## src/rtl/ipsxe_floating_point_multiplier_iter_v1_0.sv

```systemverilog
// Iterative floating-point mantissa multiplier.
// Forms the sign, the raw biased-exponent sum and the exact, unrounded
// significand product of two packed operands, DIGIT_W multiplier bits per
// cycle, and classifies the operands into nan/inf/zero flags for the
// downstream align/round stage. Valid/ready handshake on both sides.
module ipsxe_floating_point_multiplier_iter_v1_0 #(
    parameter int EXP_WIDTH = 8,
    parameter int MAN_WIDTH = 23,
    parameter int DIGIT_W   = 8
) (
    input  logic                                            i_clk,
    input  logic                                            i_rst,
    input  logic                                            i_aclken,
    input  logic [EXP_WIDTH+MAN_WIDTH:0]                    i_a,
    input  logic [EXP_WIDTH+MAN_WIDTH:0]                    i_b,
    input  logic                                            i_valid,
    output logic                                            o_ready,
    output logic [1+(EXP_WIDTH+1)+2*(MAN_WIDTH+1)-1:0]      o_result,
    output logic [2:0]                                      o_flags,
    output logic                                            o_valid,
    input  logic                                            i_ready
);

    localparam int OPW      = 1 + EXP_WIDTH + MAN_WIDTH;
    localparam int M        = MAN_WIDTH + 1;
    localparam int NUM_ITER = (M + DIGIT_W - 1) / DIGIT_W;
    localparam int SBW      = NUM_ITER * DIGIT_W;
    localparam int KW       = (NUM_ITER > 1) ? $clog2(NUM_ITER) : 1;

    typedef enum logic [1:0] {
        ST_IDLE = 2'd0,
        ST_MUL  = 2'd1,
        ST_DONE = 2'd2
    } state_t;

    state_t                 state_reg;
    logic [KW-1:0]          k_reg;
    logic [2*M-1:0]         sa_reg;     // multiplicand, pre-shifted to the current digit weight
    logic [SBW-1:0]         sb_reg;     // multiplier, consumed from the LSB end one digit per step
    logic [2*M-1:0]         acc_reg;
    logic                   sign_reg;
    logic [EXP_WIDTH:0]     exp_reg;
    logic [2:0]             flags_reg;

    // ------------------------------------------------------------------
    // Operand unpack and classification (same logic for A and B)
    // ------------------------------------------------------------------
    logic [OPW-1:0] ops     [2];
    logic [M-1:0]   op_sig  [2];
    logic [1:0]     op_nan;
    logic [1:0]     op_inf;
    logic [1:0]     op_zero;

    assign ops[0] = i_a;
    assign ops[1] = i_b;

    genvar gi;
    generate
        for (gi = 0; gi < 2; gi++) begin : g_cls
            logic exp_ones;
            logic exp_zero;
            logic man_zero;

            assign exp_ones    = &ops[gi][MAN_WIDTH +: EXP_WIDTH];
            assign exp_zero    = ~|ops[gi][MAN_WIDTH +: EXP_WIDTH];
            assign man_zero    = ~|ops[gi][MAN_WIDTH-1:0];
            // Implicit bit is set for every non-zero exponent; subnormals keep it clear.
            assign op_sig[gi]  = {~exp_zero, ops[gi][MAN_WIDTH-1:0]};
            assign op_nan[gi]  = exp_ones & ~man_zero;
            assign op_inf[gi]  = exp_ones & man_zero;
            assign op_zero[gi] = exp_zero & man_zero;
        end
    endgenerate

    logic                   in_nan;
    logic                   in_inf;
    logic                   in_zero;
    logic                   in_sign;
    logic [EXP_WIDTH:0]     in_exp;

    // inf * zero is an invalid operation and is reported as nan.
    assign in_nan  = |op_nan | (op_inf[0] & op_zero[1]) | (op_zero[0] & op_inf[1]);
    assign in_inf  = ~in_nan & |op_inf;
    assign in_zero = ~in_nan & ~in_inf & |op_zero;
    assign in_sign = i_a[OPW-1] ^ i_b[OPW-1];
    assign in_exp  = {1'b0, i_a[MAN_WIDTH +: EXP_WIDTH]} + {1'b0, i_b[MAN_WIDTH +: EXP_WIDTH]};

    // ------------------------------------------------------------------
    // Digit-serial datapath: one partial product per MUL cycle
    // ------------------------------------------------------------------
    logic [2*M-1:0] digit_ext;
    logic [2*M-1:0] partial;
    logic [2*M-1:0] acc_next;
    logic           last_step;

    assign digit_ext = (2*M)'(sb_reg[DIGIT_W-1:0]);
    assign partial   = sa_reg * digit_ext;
    assign acc_next  = acc_reg + partial;
    assign last_step = (k_reg == KW'(NUM_ITER - 1));

    // ------------------------------------------------------------------
    // Handshake
    // ------------------------------------------------------------------
    logic accept;
    logic xfer;

    // In DONE a new operand pair can only enter in the same cycle the result leaves.
    assign o_ready = ~i_rst & i_aclken &
                     ((state_reg == ST_IDLE) | ((state_reg == ST_DONE) & i_ready));
    assign accept  = i_valid & o_ready;
    assign xfer    = o_valid & i_ready & i_aclken;

    // Control FSM, datapath registers and registered outputs
    always_ff @(posedge i_clk) begin
        if (i_rst) begin
            state_reg <= ST_IDLE;
            k_reg     <= '0;
            sa_reg    <= '0;
            sb_reg    <= '0;
            acc_reg   <= '0;
            sign_reg  <= 1'b0;
            exp_reg   <= '0;
            flags_reg <= '0;
            o_result  <= '0;
            o_flags   <= '0;
            o_valid   <= 1'b0;
        end else if (i_aclken) begin
            case (state_reg)
                ST_MUL: begin
                    acc_reg <= acc_next;
                    sa_reg  <= sa_reg << DIGIT_W;
                    sb_reg  <= sb_reg >> DIGIT_W;
                    k_reg   <= k_reg + KW'(1);
                    if (last_step) begin
                        state_reg <= ST_DONE;
                        o_valid   <= 1'b1;
                        o_result  <= {sign_reg, exp_reg, acc_next};
                        o_flags   <= flags_reg;
                    end
                end
                ST_DONE: begin
                    if (xfer) begin
                        o_valid   <= 1'b0;
                        state_reg <= ST_IDLE;
                    end
                end
                default: begin
                    state_reg <= ST_IDLE;
                end
            endcase

            // Operand load; overrides the DONE->IDLE move for back-to-back operation.
            if (accept) begin
                sa_reg    <= (2*M)'(op_sig[0]);
                sb_reg    <= SBW'(op_sig[1]);
                sign_reg  <= in_sign;
                exp_reg   <= in_exp;
                flags_reg <= {in_nan, in_inf, in_zero};
                acc_reg   <= '0;
                k_reg     <= '0;
                state_reg <= ST_MUL;
            end
        end
    end

endmodule

```

## config.mk

```make
export PLATFORM = asap7
export DESIGN_NAME = ipsxe_floating_point_multiplier_iter_v1_0
export DESIGN_NICKNAME = d
export VERILOG_FILES = /design/src/rtl/ipsxe_floating_point_multiplier_iter_v1_0.sv
export SDC_FILE = /design/constraint.sdc
export NUM_CORES = 1
export LEC_CHECK = 0
export BUFFER_PORTS_ARGS = -buffer_cell BUFx2_ASAP7_75t_R
export CORE_MARGIN = 2
export CORE_UTILIZATION = 37
export CORNER = TC
export CTS_BUF_LIST = BUFx4_ASAP7_75t_R
export DETAILED_ROUTE_END_ITERATION = 8
export HOLD_SLACK_MARGIN = 3.0
export PLACE_DENSITY_LB_ADDON = 0.1
export SLEW_MARGIN = 20
export SYNTH_ARGS = -nofsm -noshare
export SYNTH_HDL_FRONTEND = slang
export SYNTH_SLANG_ARGS = --single-unit
export TNS_END_PERCENT = 5
```

## constraint.sdc

```tcl
# times in ps, capacitances in fF
create_clock -name i_clk -period 1590 [get_ports i_clk]
set_clock_uncertainty 15 [all_clocks]
set_input_delay 79.5 -clock i_clk [delete_from_list [all_inputs] [get_ports i_clk]]
set_output_delay 79.5 -clock i_clk [all_outputs]
set_load 5 [all_outputs]
```

==> out/metrics.csv, run 1 <==
metric;value;unit
Syn-to-layout area delta;5.02;%
M4 WL;577;µm
share of the synthesized area in the top cell type;21.1;%
clock transition at the registers of the reported paths;35;ps
peak supply drop;0.000499;V
DR pass1 iterations;4;
post-synthesis register bit count;199;
share of cells above drive strength 1;36.1;%
H-tree Lvls;4;
Distinct cells, synth;36;
fin crit period;895;ps
number of global-route vias before repair;19600;
commonest cells after routing, fill and taps aside;INVx1, FAx1, OR2x2;
worst path arrival time;955;ps
Die Wd;32.1;µm
via count;20100;
f_max;1.12;GHz
root buffer cell;BUFx4;
Final Hold Fails;0;
CP cell instances;BUFx3, NOR2x1, FAx1, INVx1, FAx1, INVx1, FAx1, INVx1, FAx1, XOR2x2, AND4x1, NAND3x1, OR2x2, OA211x2, AO21x1, OA21x2, XOR2x2, OAI22x1;
commonest non-fill, non-tap cell in the layout;INVx1;
initial core utilization;37.5;%
yosys warns;1;
Pleak;311;nW
Worst path slowest cell;FAx1;
Top delay family on crit path;adder cells;
Final ANT Viol Nets;0;
Die Span Y;32.1;µm
pin count of the biggest net entering global routing;67;
fin worst setup slack;695;ps
Max Cap Viol;0;
DRC viols;0;
Cells after Synth;2460;
max reg flops;58;
cell mode on critical path;FAx1;
post-cts sizing count;0;
DPL Wire Length;5.56;mm
flop-to-flop setup slack;695;ps
FF-to-FF Start;sb_reg[7];
Synthesized Nets;2830;
CP Max Fanout;27;
RSZ-0062 raised after global routing;no;
Worst R2R End;acc_reg[43];
required time worst endpoint;1650;ps
Max clock buf depth;2;
DP Worst Slack;702;ps
status;finished, final reports clean;
Worst setup EP type;flop;
post-synthesis sequential area ratio;19.9;%
Final TNS setup;0;ps
Clock power frac;30.5;%
Slew HR;35.0;%
# clock sinks;199;
Clk Latency, worst-skew pair;95;ps
Core Region;778;µm²
Post-Syn Area per Cell;0.119;µm²
CP Buf/Inv Count;4;
Fill cells;4095;
worst slew pin tran;208;ps
final setup violation count;0;
sw frac;32.4;%
Final Max Tran Viols;0;
Pint;0.000190;W
first-pass GRT wire length;11.3;mm
top post-synthesis cells by area;FAx1, DFFHQNx1, OR2x2;
Layout Nets;2887;
Synth area leader;FAx1;
Worst path max stage delay;128;ps
Wirelength per Cell;2.63;µm
Pwr per Cell Area;918;mW/mm²
Post-Syn Area;292;µm²
hold depth;3;
Top FF cell, synth;DFFHQNx1;
part of the cycle the worst path needs;56.3;%
# rows;103;
Comb pwr share;14.3;%
Diodes inserted;0;
Tot GR Track Use;8.67;%
R2R cell count;18;
part of the power in registers;55.2;%
WP depth;18;
CP Launch Type;flop;
Multi-input gate area;202;µm²
FFs w/ async S/R, synth;0;%
Die ar.;0.00103;mm²
FF+latch area;58.1;µm²
Net Sw Power;0.0000910;W
drt initial violations;461;
vias per cell;7.22;
Total Wirelength;7.32;mm
worst min-delay path category;input pin to flop;
Worst Setup SP;sb_reg[7];
io pins;132;
Setup crit end;acc_reg[43];
# Post-CTS Setup Buffers;0;
CTS Buf Count;17;
M3 routed WL;3.68;mm
Port Buffers;131;
CP Class;flop to flop;
GR Overflow Total;0;
GP Congestion;0.567;
length of routed wiring on M2;2.93;mm
CTS tree;built;
-- cell families after synthesis --
| group | Yosys count | synth area share [%] |
|---|---|---|
| AO/OA/AOI/OAI | 391 | 15.3 |
| XOR/XNOR | 124 | 6.82 |
| adder cells (fa/ha/maj) | 347 | 23.1 |
| buffers and inverters | 616 | 10.9 |
| flip-flops | 199 | 19.9 |
| AND/OR/NAND/NOR | 783 | 24.0 |
-- timing repair --
item	in CTS	in global routing
hold endpoints to repair	30	2
endpoints found under the setup margin	0	0
hold buffers	51	2
-- layer usage --
layer	GRT usage (%)	vias to the layer above	share of wire [%]
M2	20.1	11900	40
M5	1.50	0	1.9
M4	2.53	114	7.9
M7	0.0269	-	0
M1	-	7165	-
M6	0	0	0
M3	17.9	975	50
-- tightest hold or removal path: cells and delay by family --
family / cells / cell delay [ps]
compound gates: 2 / 45
buf+inv: 1 / 16
-- power groups by stage --
stage | logic, W | registers (W) | clock network, W
2_1_floorplan | 0.0000332 | 0.000158 | 0
3_3_place_gp | 0.0000375 | 0.000162 | 0
3_5_place_dp | 0.0000376 | 0.000162 | 0
4_1_cts | 0.0000404 | 0.000155 | 0.0000884
5_1_grt | 0.0000423 | 0.000155 | 0.0000926
6_report | 0.0000401 | 0.000155 | 0.0000859
-- cell usage after synthesis, types with 3 or more instances --
cell      count
AND2x2       55
AND3x1       15
AND4x1       22
AND5x1        3
AO21x1       53
AO221x1       8
AO22x1        5
AO32x1       50
AOI211x1      4
AOI21x1      31
AOI22x1       6
BUFx2       163
DFFHQNx1    199
FAx1        301
INVx1       450
MAJx2        46
NAND2x1      73
NAND3x1       3
NOR2x1      234
NOR3x1        3
OA211x2      52
OA21x2      114
OA22x2        6
OAI21x1      28
OAI22x1      31
OR2x2       272
OR3x1        74
OR4x1        22
OR5x1         6
XNOR2x2      58
XOR2x2       66
-- final cells by class --
class	count	area share, %
Multi-Input combinational cell	1645	65.9
Timing Repair Buffer	204	4.97
Tap cell	258	2.46
Clock buffer	17	0.566
Inverter	450	6.44
Sequential cell	199	19.0
Clock inverter	14	0.728
-- how the worst min path moves through the flow --
stage / startpoint / endpoint / slack, ps
6_report: i_b[1] / sb_reg[1] / 17
3_3_place_gp: acc_reg[47] / acc_reg[47] / 43
3_5_place_dp: acc_reg[47] / acc_reg[47] / 43
5_1_grt: i_b[11] / sb_reg[11] / 4
2_1_floorplan: acc_reg[47] / acc_reg[47] / 39
4_1_cts: i_b[8] / sb_reg[8] / 3
-- stage by stage --
| stage | cells | utilization [%] | hold WS (ps) | total power, W | instance area [µm²] |
|---|---|---|---|---|---|
| 3_3_place_gp | 2703 | 38.4 | 43.1 | 0.000199 | 298 |
| 5_1_grt | 2787 | 39.4 | 4.36 | 0.000290 | 306 |
| 6_report | 2787 | 39.4 | 16.6 | 0.000281 | 306 |
| 3_5_place_dp | 2703 | 38.4 | 43.2 | 0.000200 | 298 |
| 4_1_cts | 2785 | 39.4 | 3.47 | 0.000284 | 306 |
| 2_1_floorplan | 2460 | - | 38.6 | 0.000191 | 292 |
Power figures use the tool's default switching activity.
==> run 2: changes to the inputs <==
--- a/config.mk
+++ b/config.mk
@@ -5,6 +5,7 @@
 export SDC_FILE = /design/constraint.sdc
 export NUM_CORES = 1
 export LEC_CHECK = 0
+export ABC_AREA = 1
 export BUFFER_PORTS_ARGS = -buffer_cell BUFx2_ASAP7_75t_R
 export CORE_MARGIN = 2
 export CORE_UTILIZATION = 37
==> constraint.sdc (replaced) <==
# times in ps, capacitances in fF
create_clock -name i_clk -period 920 [get_ports i_clk]
set_clock_uncertainty 15 [all_clocks]
set_input_delay 46 -clock i_clk [delete_from_list [all_inputs] [get_ports i_clk]]
set_output_delay 46 -clock i_clk [all_outputs]
set_load 5 [all_outputs]
==> out/metrics.csv, run 2 <==
metric;value;unit
status;finished, final reports clean;
Post-Syn Area per Cell;0.114;µm²
Diodes inserted;0;
# Post-CTS Setup Buffers;0;
RSZ-0062 raised after global routing;no;
Synth area leader;FAx1;
M2 Usage GRT;19.2;%
DR pass1 iterations;4;
commonest non-fill, non-tap cell in the layout;INVx1;
# clock sinks;199;
total power;0.000503;W
part of the cycle the worst path needs;90.3;%
Tot GR Track Use;9.36;%
Post-Syn Area;294;µm²
Net Sw Power;0.000164;W
max reg flops;58;
Final TNS setup;0;ps
top post-synthesis cells by area;FAx1, DFFHQNx1, INVx1;
first-pass GRT wire length;12.1;mm
DPL Wire Length;6.39;mm
Total Wirelength;7.95;mm
Pwr per Cell Area;1570;mW/mm²
Max clock buf depth;2;
worst min-delay path category;input pin to flop;
fin crit period;831;ps
initial core utilization;37.6;%
grt M4 use;2.01;%
CP Launch Type;flop;
startpoint of the worst hold path;i_b[2];
CTS Buf Count;17;
via count;21400;
Port Buffers;131;
fin worst setup slack;89.2;ps
Fill cells;4162;
Pleak;314;nW
Clk Latency, worst-skew pair;92;ps
Comb pwr share;16.1;%
yosys warns;1;
Max Cap Viol;0;
CP Class;flop to flop;
synth cell count leaders;INVx1, FAx1, NAND2x1;
grt M3 use;21.6;%
pin count of the biggest net entering global routing;61;
commonest cells after routing, fill and taps aside;INVx1, FAx1, BUFx2;
Final ANT Viol Nets;0;
# rows;103;
Die Wd;32.2;µm
Clock power frac;31.0;%
required time worst endpoint;979;ps
post-synthesis sequential area ratio;19.8;%
Core Region;781;µm²
worst path arrival time;890;ps
Die Span Y;32.2;µm
CP Max Fanout;23;
share of cells above drive strength 1;25.3;%
part of the power in registers;52.9;%
share of the synthesized area in the top cell type;20.9;%
peak supply drop;0.00103;V
Top FF cell, synth;DFFHQNx1;
Final Hold Fails;0;
Slew HR;24.8;%
Cells after Synth;2575;
root buffer cell;BUFx4;
Util after Layout;41.1;%
GR Overflow Total;0;
vias per cell;7.00;
Syn-to-layout area delta;9.44;%
GRT busiest layer;M3;
f_max;1.20;GHz
worst slew pin tran;241;ps
Distinct cells, synth;43;
post-synthesis register bit count;199;
Die ar.;0.00103;mm²
drt initial violations;467;
DP Worst Slack;106;ps
most instantiated library cell after synthesis;INVx1;
DRC viols;0;
Wirelength per Cell;2.60;µm
GP Congestion;0.587;
FFs w/ async S/R, synth;0;%
Worst Setup SP;sb_reg[2];
H-tree Lvls;4;
Synthesized Nets;2945;
CTS tree;built;
Pint;0.000338;W
number of global-route vias before repair;21000;
FF-to-FF Start;sb_reg[2];
Worst setup EP type;flop;
Final Max Tran Viols;0;
Layout Nets;3161;
final setup violation count;0;
sw frac;32.7;%
clock transition at the registers of the reported paths;34;ps
io pins;132;
-- run 2: changes by cell type after synthesis, sizes merged, moves of 84 or more --
cell   change
OR2      -264
NAND2    +188
INV      +146
AND2     +108
AO21      +88
AOI21     +84
-- run 2: area by class of cell --
cell class                 count  area, µm²  area share, %
clock buffer                  18       1.84          0.572
clock inverter                13       2.95          0.917
inverter                     596       26.4           8.23
multi-input combinational   1666        201           62.4
sequential                   199       58.1           18.1
tap                          258       7.52           2.34
timing repair buffer         311       23.8           7.42
-- run 2: worst paths after layout --
check                     end  slack [ps]  depth (start not counted)
hold reg to reg    o_flags[1]          37                          1
setup / recovery  acc_reg[45]          89                         18
setup reg to reg  acc_reg[45]          89                         18
hold / removal      sb_reg[2]          11                          4
-- run 2: power by group through the flow --
stage	clock network (W)	registers, W	logic [W]
6_report	0.000156	0.000266	0.0000810
5_1_grt	0.000166	0.000266	0.0000848
4_1_cts	0.000159	0.000266	0.0000806
3_5_place_dp	0	0.000278	0.0000687
3_3_place_gp	0	0.000278	0.0000675
2_1_floorplan	0	0.000275	0.0000557
-- run 2: metrics by stage --
stage	hold WS, ps	instances	instance area (µm²)
finish	11.4	3061	321
global route	4.36	3061	321
CTS	3.08	3057	321
detailed placement	37.2	2873	305
global placement	36.4	2871	304
floorplan	34.0	2575	294
-- run 2: per-layer routing --
metal / part of all wire, % / vias up / routed length (µm)
M6: 0 / 0 / 0
M1: - / 7672 / -
M2: 35 / 12600 / 2770
M3: 56 / 1013 / 4420
M4: 6.4 / 167 / 509
M5: 3.2 / 0 / 253
M7: 0 / - / 0
-- run 2: what timing repair did --
| action | in CTS | in global routing |
|---|---|---|
| hold endpoints to repair | 60 | 4 |
| hold buffers | 153 | 4 |
| resized for setup | 0 | 0 |
-- run 2: cell families after synthesis --
| family | after synthesis | synth area share (%) |
|---|---|---|
| AOI/OAI and AO/OA | 495 | 18.2 |
| and+or+nand+nor | 766 | 23.5 |
| buffers and inverters | 710 | 11.9 |
| adders and majority gates | 302 | 21.0 |
| DFF | 199 | 19.8 |
| xor gates and xnor gates | 103 | 5.68 |
-- run 2: critical path: stages, from the launching register on --
cell and delay (ps):
DFFHQNx1 75, INVx2 63, BUFx6f 50, NAND2x1 25, FAx1 78, FAx1 61, INVx1 24, FAx1 43
INVx1 20, FAx1 77, XOR2x2 52, AND2x2 28, AND2x2 22, AND2x2 25, AOI221x1 33, OAI21x1 28
NOR2x1 25, OAI21x1 15, AOI21x1 17
==> run 3: changes to the inputs <==
--- a/config.mk
+++ b/config.mk
@@ -6,13 +6,13 @@
 export NUM_CORES = 1
 export LEC_CHECK = 0
 export ABC_AREA = 1
-export BUFFER_PORTS_ARGS = -buffer_cell BUFx2_ASAP7_75t_R
 export CORE_MARGIN = 2
 export CORE_UTILIZATION = 37
 export CORNER = TC
-export CTS_BUF_LIST = BUFx4_ASAP7_75t_R
+export CTS_BUF_LIST = BUFx8_ASAP7_75t_R
 export DETAILED_ROUTE_END_ITERATION = 8
-export HOLD_SLACK_MARGIN = 3.0
+export DONT_BUFFER_PORTS = 1
+export HOLD_SLACK_MARGIN = 15.0
 export PLACE_DENSITY_LB_ADDON = 0.1
 export SLEW_MARGIN = 20
 export SYNTH_ARGS = -nofsm -noshare
==> out/metrics.csv, run 3 (same netlist as run 2, synthesis figures left out) <==
metric;value;unit
status;finished, final reports clean;
GP Congestion;0.573;
length of routed wiring on M2;2.75;mm
Final ANT Viol Nets;0;
CP Max Fanout;24;
Diodes inserted;0;
peak supply drop;0.00122;V
Pwr per Cell Area;1710;mW/mm²
f_max;1.11;GHz
final setup violation count;0;
Final Hold Fails;0;
Total Wirelength;7.92;mm
commonest non-fill, non-tap cell in the layout;INVx1;
M3 routed WL;4.44;mm
# Post-CTS Setup Buffers;0;
pin count of the biggest net entering global routing;97;
FF-to-FF Start;sb_reg[0];
Die Wd;32.2;µm
Syn-to-layout area delta;7.44;%
Die ar.;0.00103;mm²
Final TNS setup;0;ps
RSZ-0062 raised after global routing;no;
M4 WL;479;µm
Pleak;307;nW
DR pass1 iterations;4;
share of cells above drive strength 1;22.6;%
worst path arrival time;942;ps
worst slew pin tran;257;ps
io pins;132;
Max clock buf depth;2;
fin crit period;898;ps
CTS Buf Count;17;
H-tree Lvls;4;
part of the cycle the worst path needs;97.6;%
# rows;103;
Die Span Y;32.2;µm
max reg flops;58;
commonest cells after routing, fill and taps aside;INVx1, FAx1, NAND2x1;
root buffer cell;BUFx8;
Wirelength per Cell;2.67;µm
worst min-delay path category;input pin to flop;
Worst Setup SP;sb_reg[0];
Slew HR;19.7;%
Tot GR Track Use;9.36;%
Port Buffers;0;
vias per cell;7.09;
initial core utilization;37.6;%
Final Max Tran Viols;0;
number of global-route vias before repair;20700;
GR Overflow Total;0;
design area;315;µm²
DRC viols;0;
CP Class;flop to flop;
DPL Wire Length;6.20;mm
area post-placement;295;µm²
clock transition at the registers of the reported paths;24;ps
Clk Latency, worst-skew pair;76;ps
Max Cap Viol;0;
via count;21000;
CTS tree;built;
startpoint of the worst hold path;i_b[1];
# clock sinks;199;
CP Launch Type;flop;
required time worst endpoint;964;ps
Core Region;781;µm²
Layout Nets;3062;
drt initial violations;519;
Worst setup EP type;flop;
first-pass GRT wire length;12.1;mm
run 3: cell types whose count changed in the layout (fill, tap and decap cells not counted), sizes merged:
cell,previous run,this run
BUF,329,230
INV,602,604
CKINVDC,7,6
run 3: what timing repair did:
| item | 4_1_cts | 5_1_grt |
|---|---|---|
| hold buffers | 193 | 1 |
| endpoints found under the setup margin | 0 | 0 |
| hold endpoints to repair | 173 | 1 |
run 3: layer usage:
layer  up-vias  global-route usage, %  share of wire, %
M1        7475                      -                 -
M2       12500                   19.0                35
M3         948                   21.8                56
M4         147                   1.98               6.1
M5           0                   2.08               3.1
M6           0                      0                 0
M7           -                      0                 0
run 3: through the flow:
stage	total power, W	cells	hold slack (ps)	worst slack, ps	util (%)
after CTS	0.000541	2961	15.4	54.2	40.3
final	0.000539	2963	21.5	22.1	40.4
after detailed placement	0.000334	2736	37.8	54.0	37.7
after global routing	0.000554	2963	16.2	13.1	40.4
after global placement	0.000333	2736	36.2	62.6	37.7
after floorplan	0.000331	2575	34.0	187	-
run 3: worst max-delay path, stage by stage, from the launching register on:
cell      delay, ps
DFFHQNx1         99
INVx2            78
BUFx6f           54
NAND2x1          31
FAx1             73
FAx1             58
INVx1            22
FAx1             46
INVx1            21
FAx1             71
XNOR2x2          52
INVx1            27
NAND2x1          19
INVx1            18
AND3x1           33
AND3x1           27
INVx1            14
AOI21x1          25
OA21x2           32
OAI21x1          11
AOI21x1          17
run 3: power breakdown:
part           total (W)  internal [W]  switching, W
combinational  0.0000773     0.0000301     0.0000469
clock           0.000195     0.0000787      0.000116
sequential      0.000267      0.000261    0.00000593
run 3: final cells by class:
type / instances / area (µm²)
inverters: 596 / 26.4
well taps: 258 / 7.52
clock buffers: 18 / 3.15
clock inverters: 14 / 2.96
repair buffers: 212 / 16.6
fillers: 4129 / 466
flip-flops and latches: 199 / 58.1
multi-input cells: 1666 / 201
run 3: path summary, 6_finish.rpt:
check	endpoint	slack [ps]	cells past startpoint
min reg2reg	o_result[50]	38	1
min	sb_reg[1]	22	4
max	acc_reg[46]	22	20
max reg2reg	acc_reg[46]	22	20
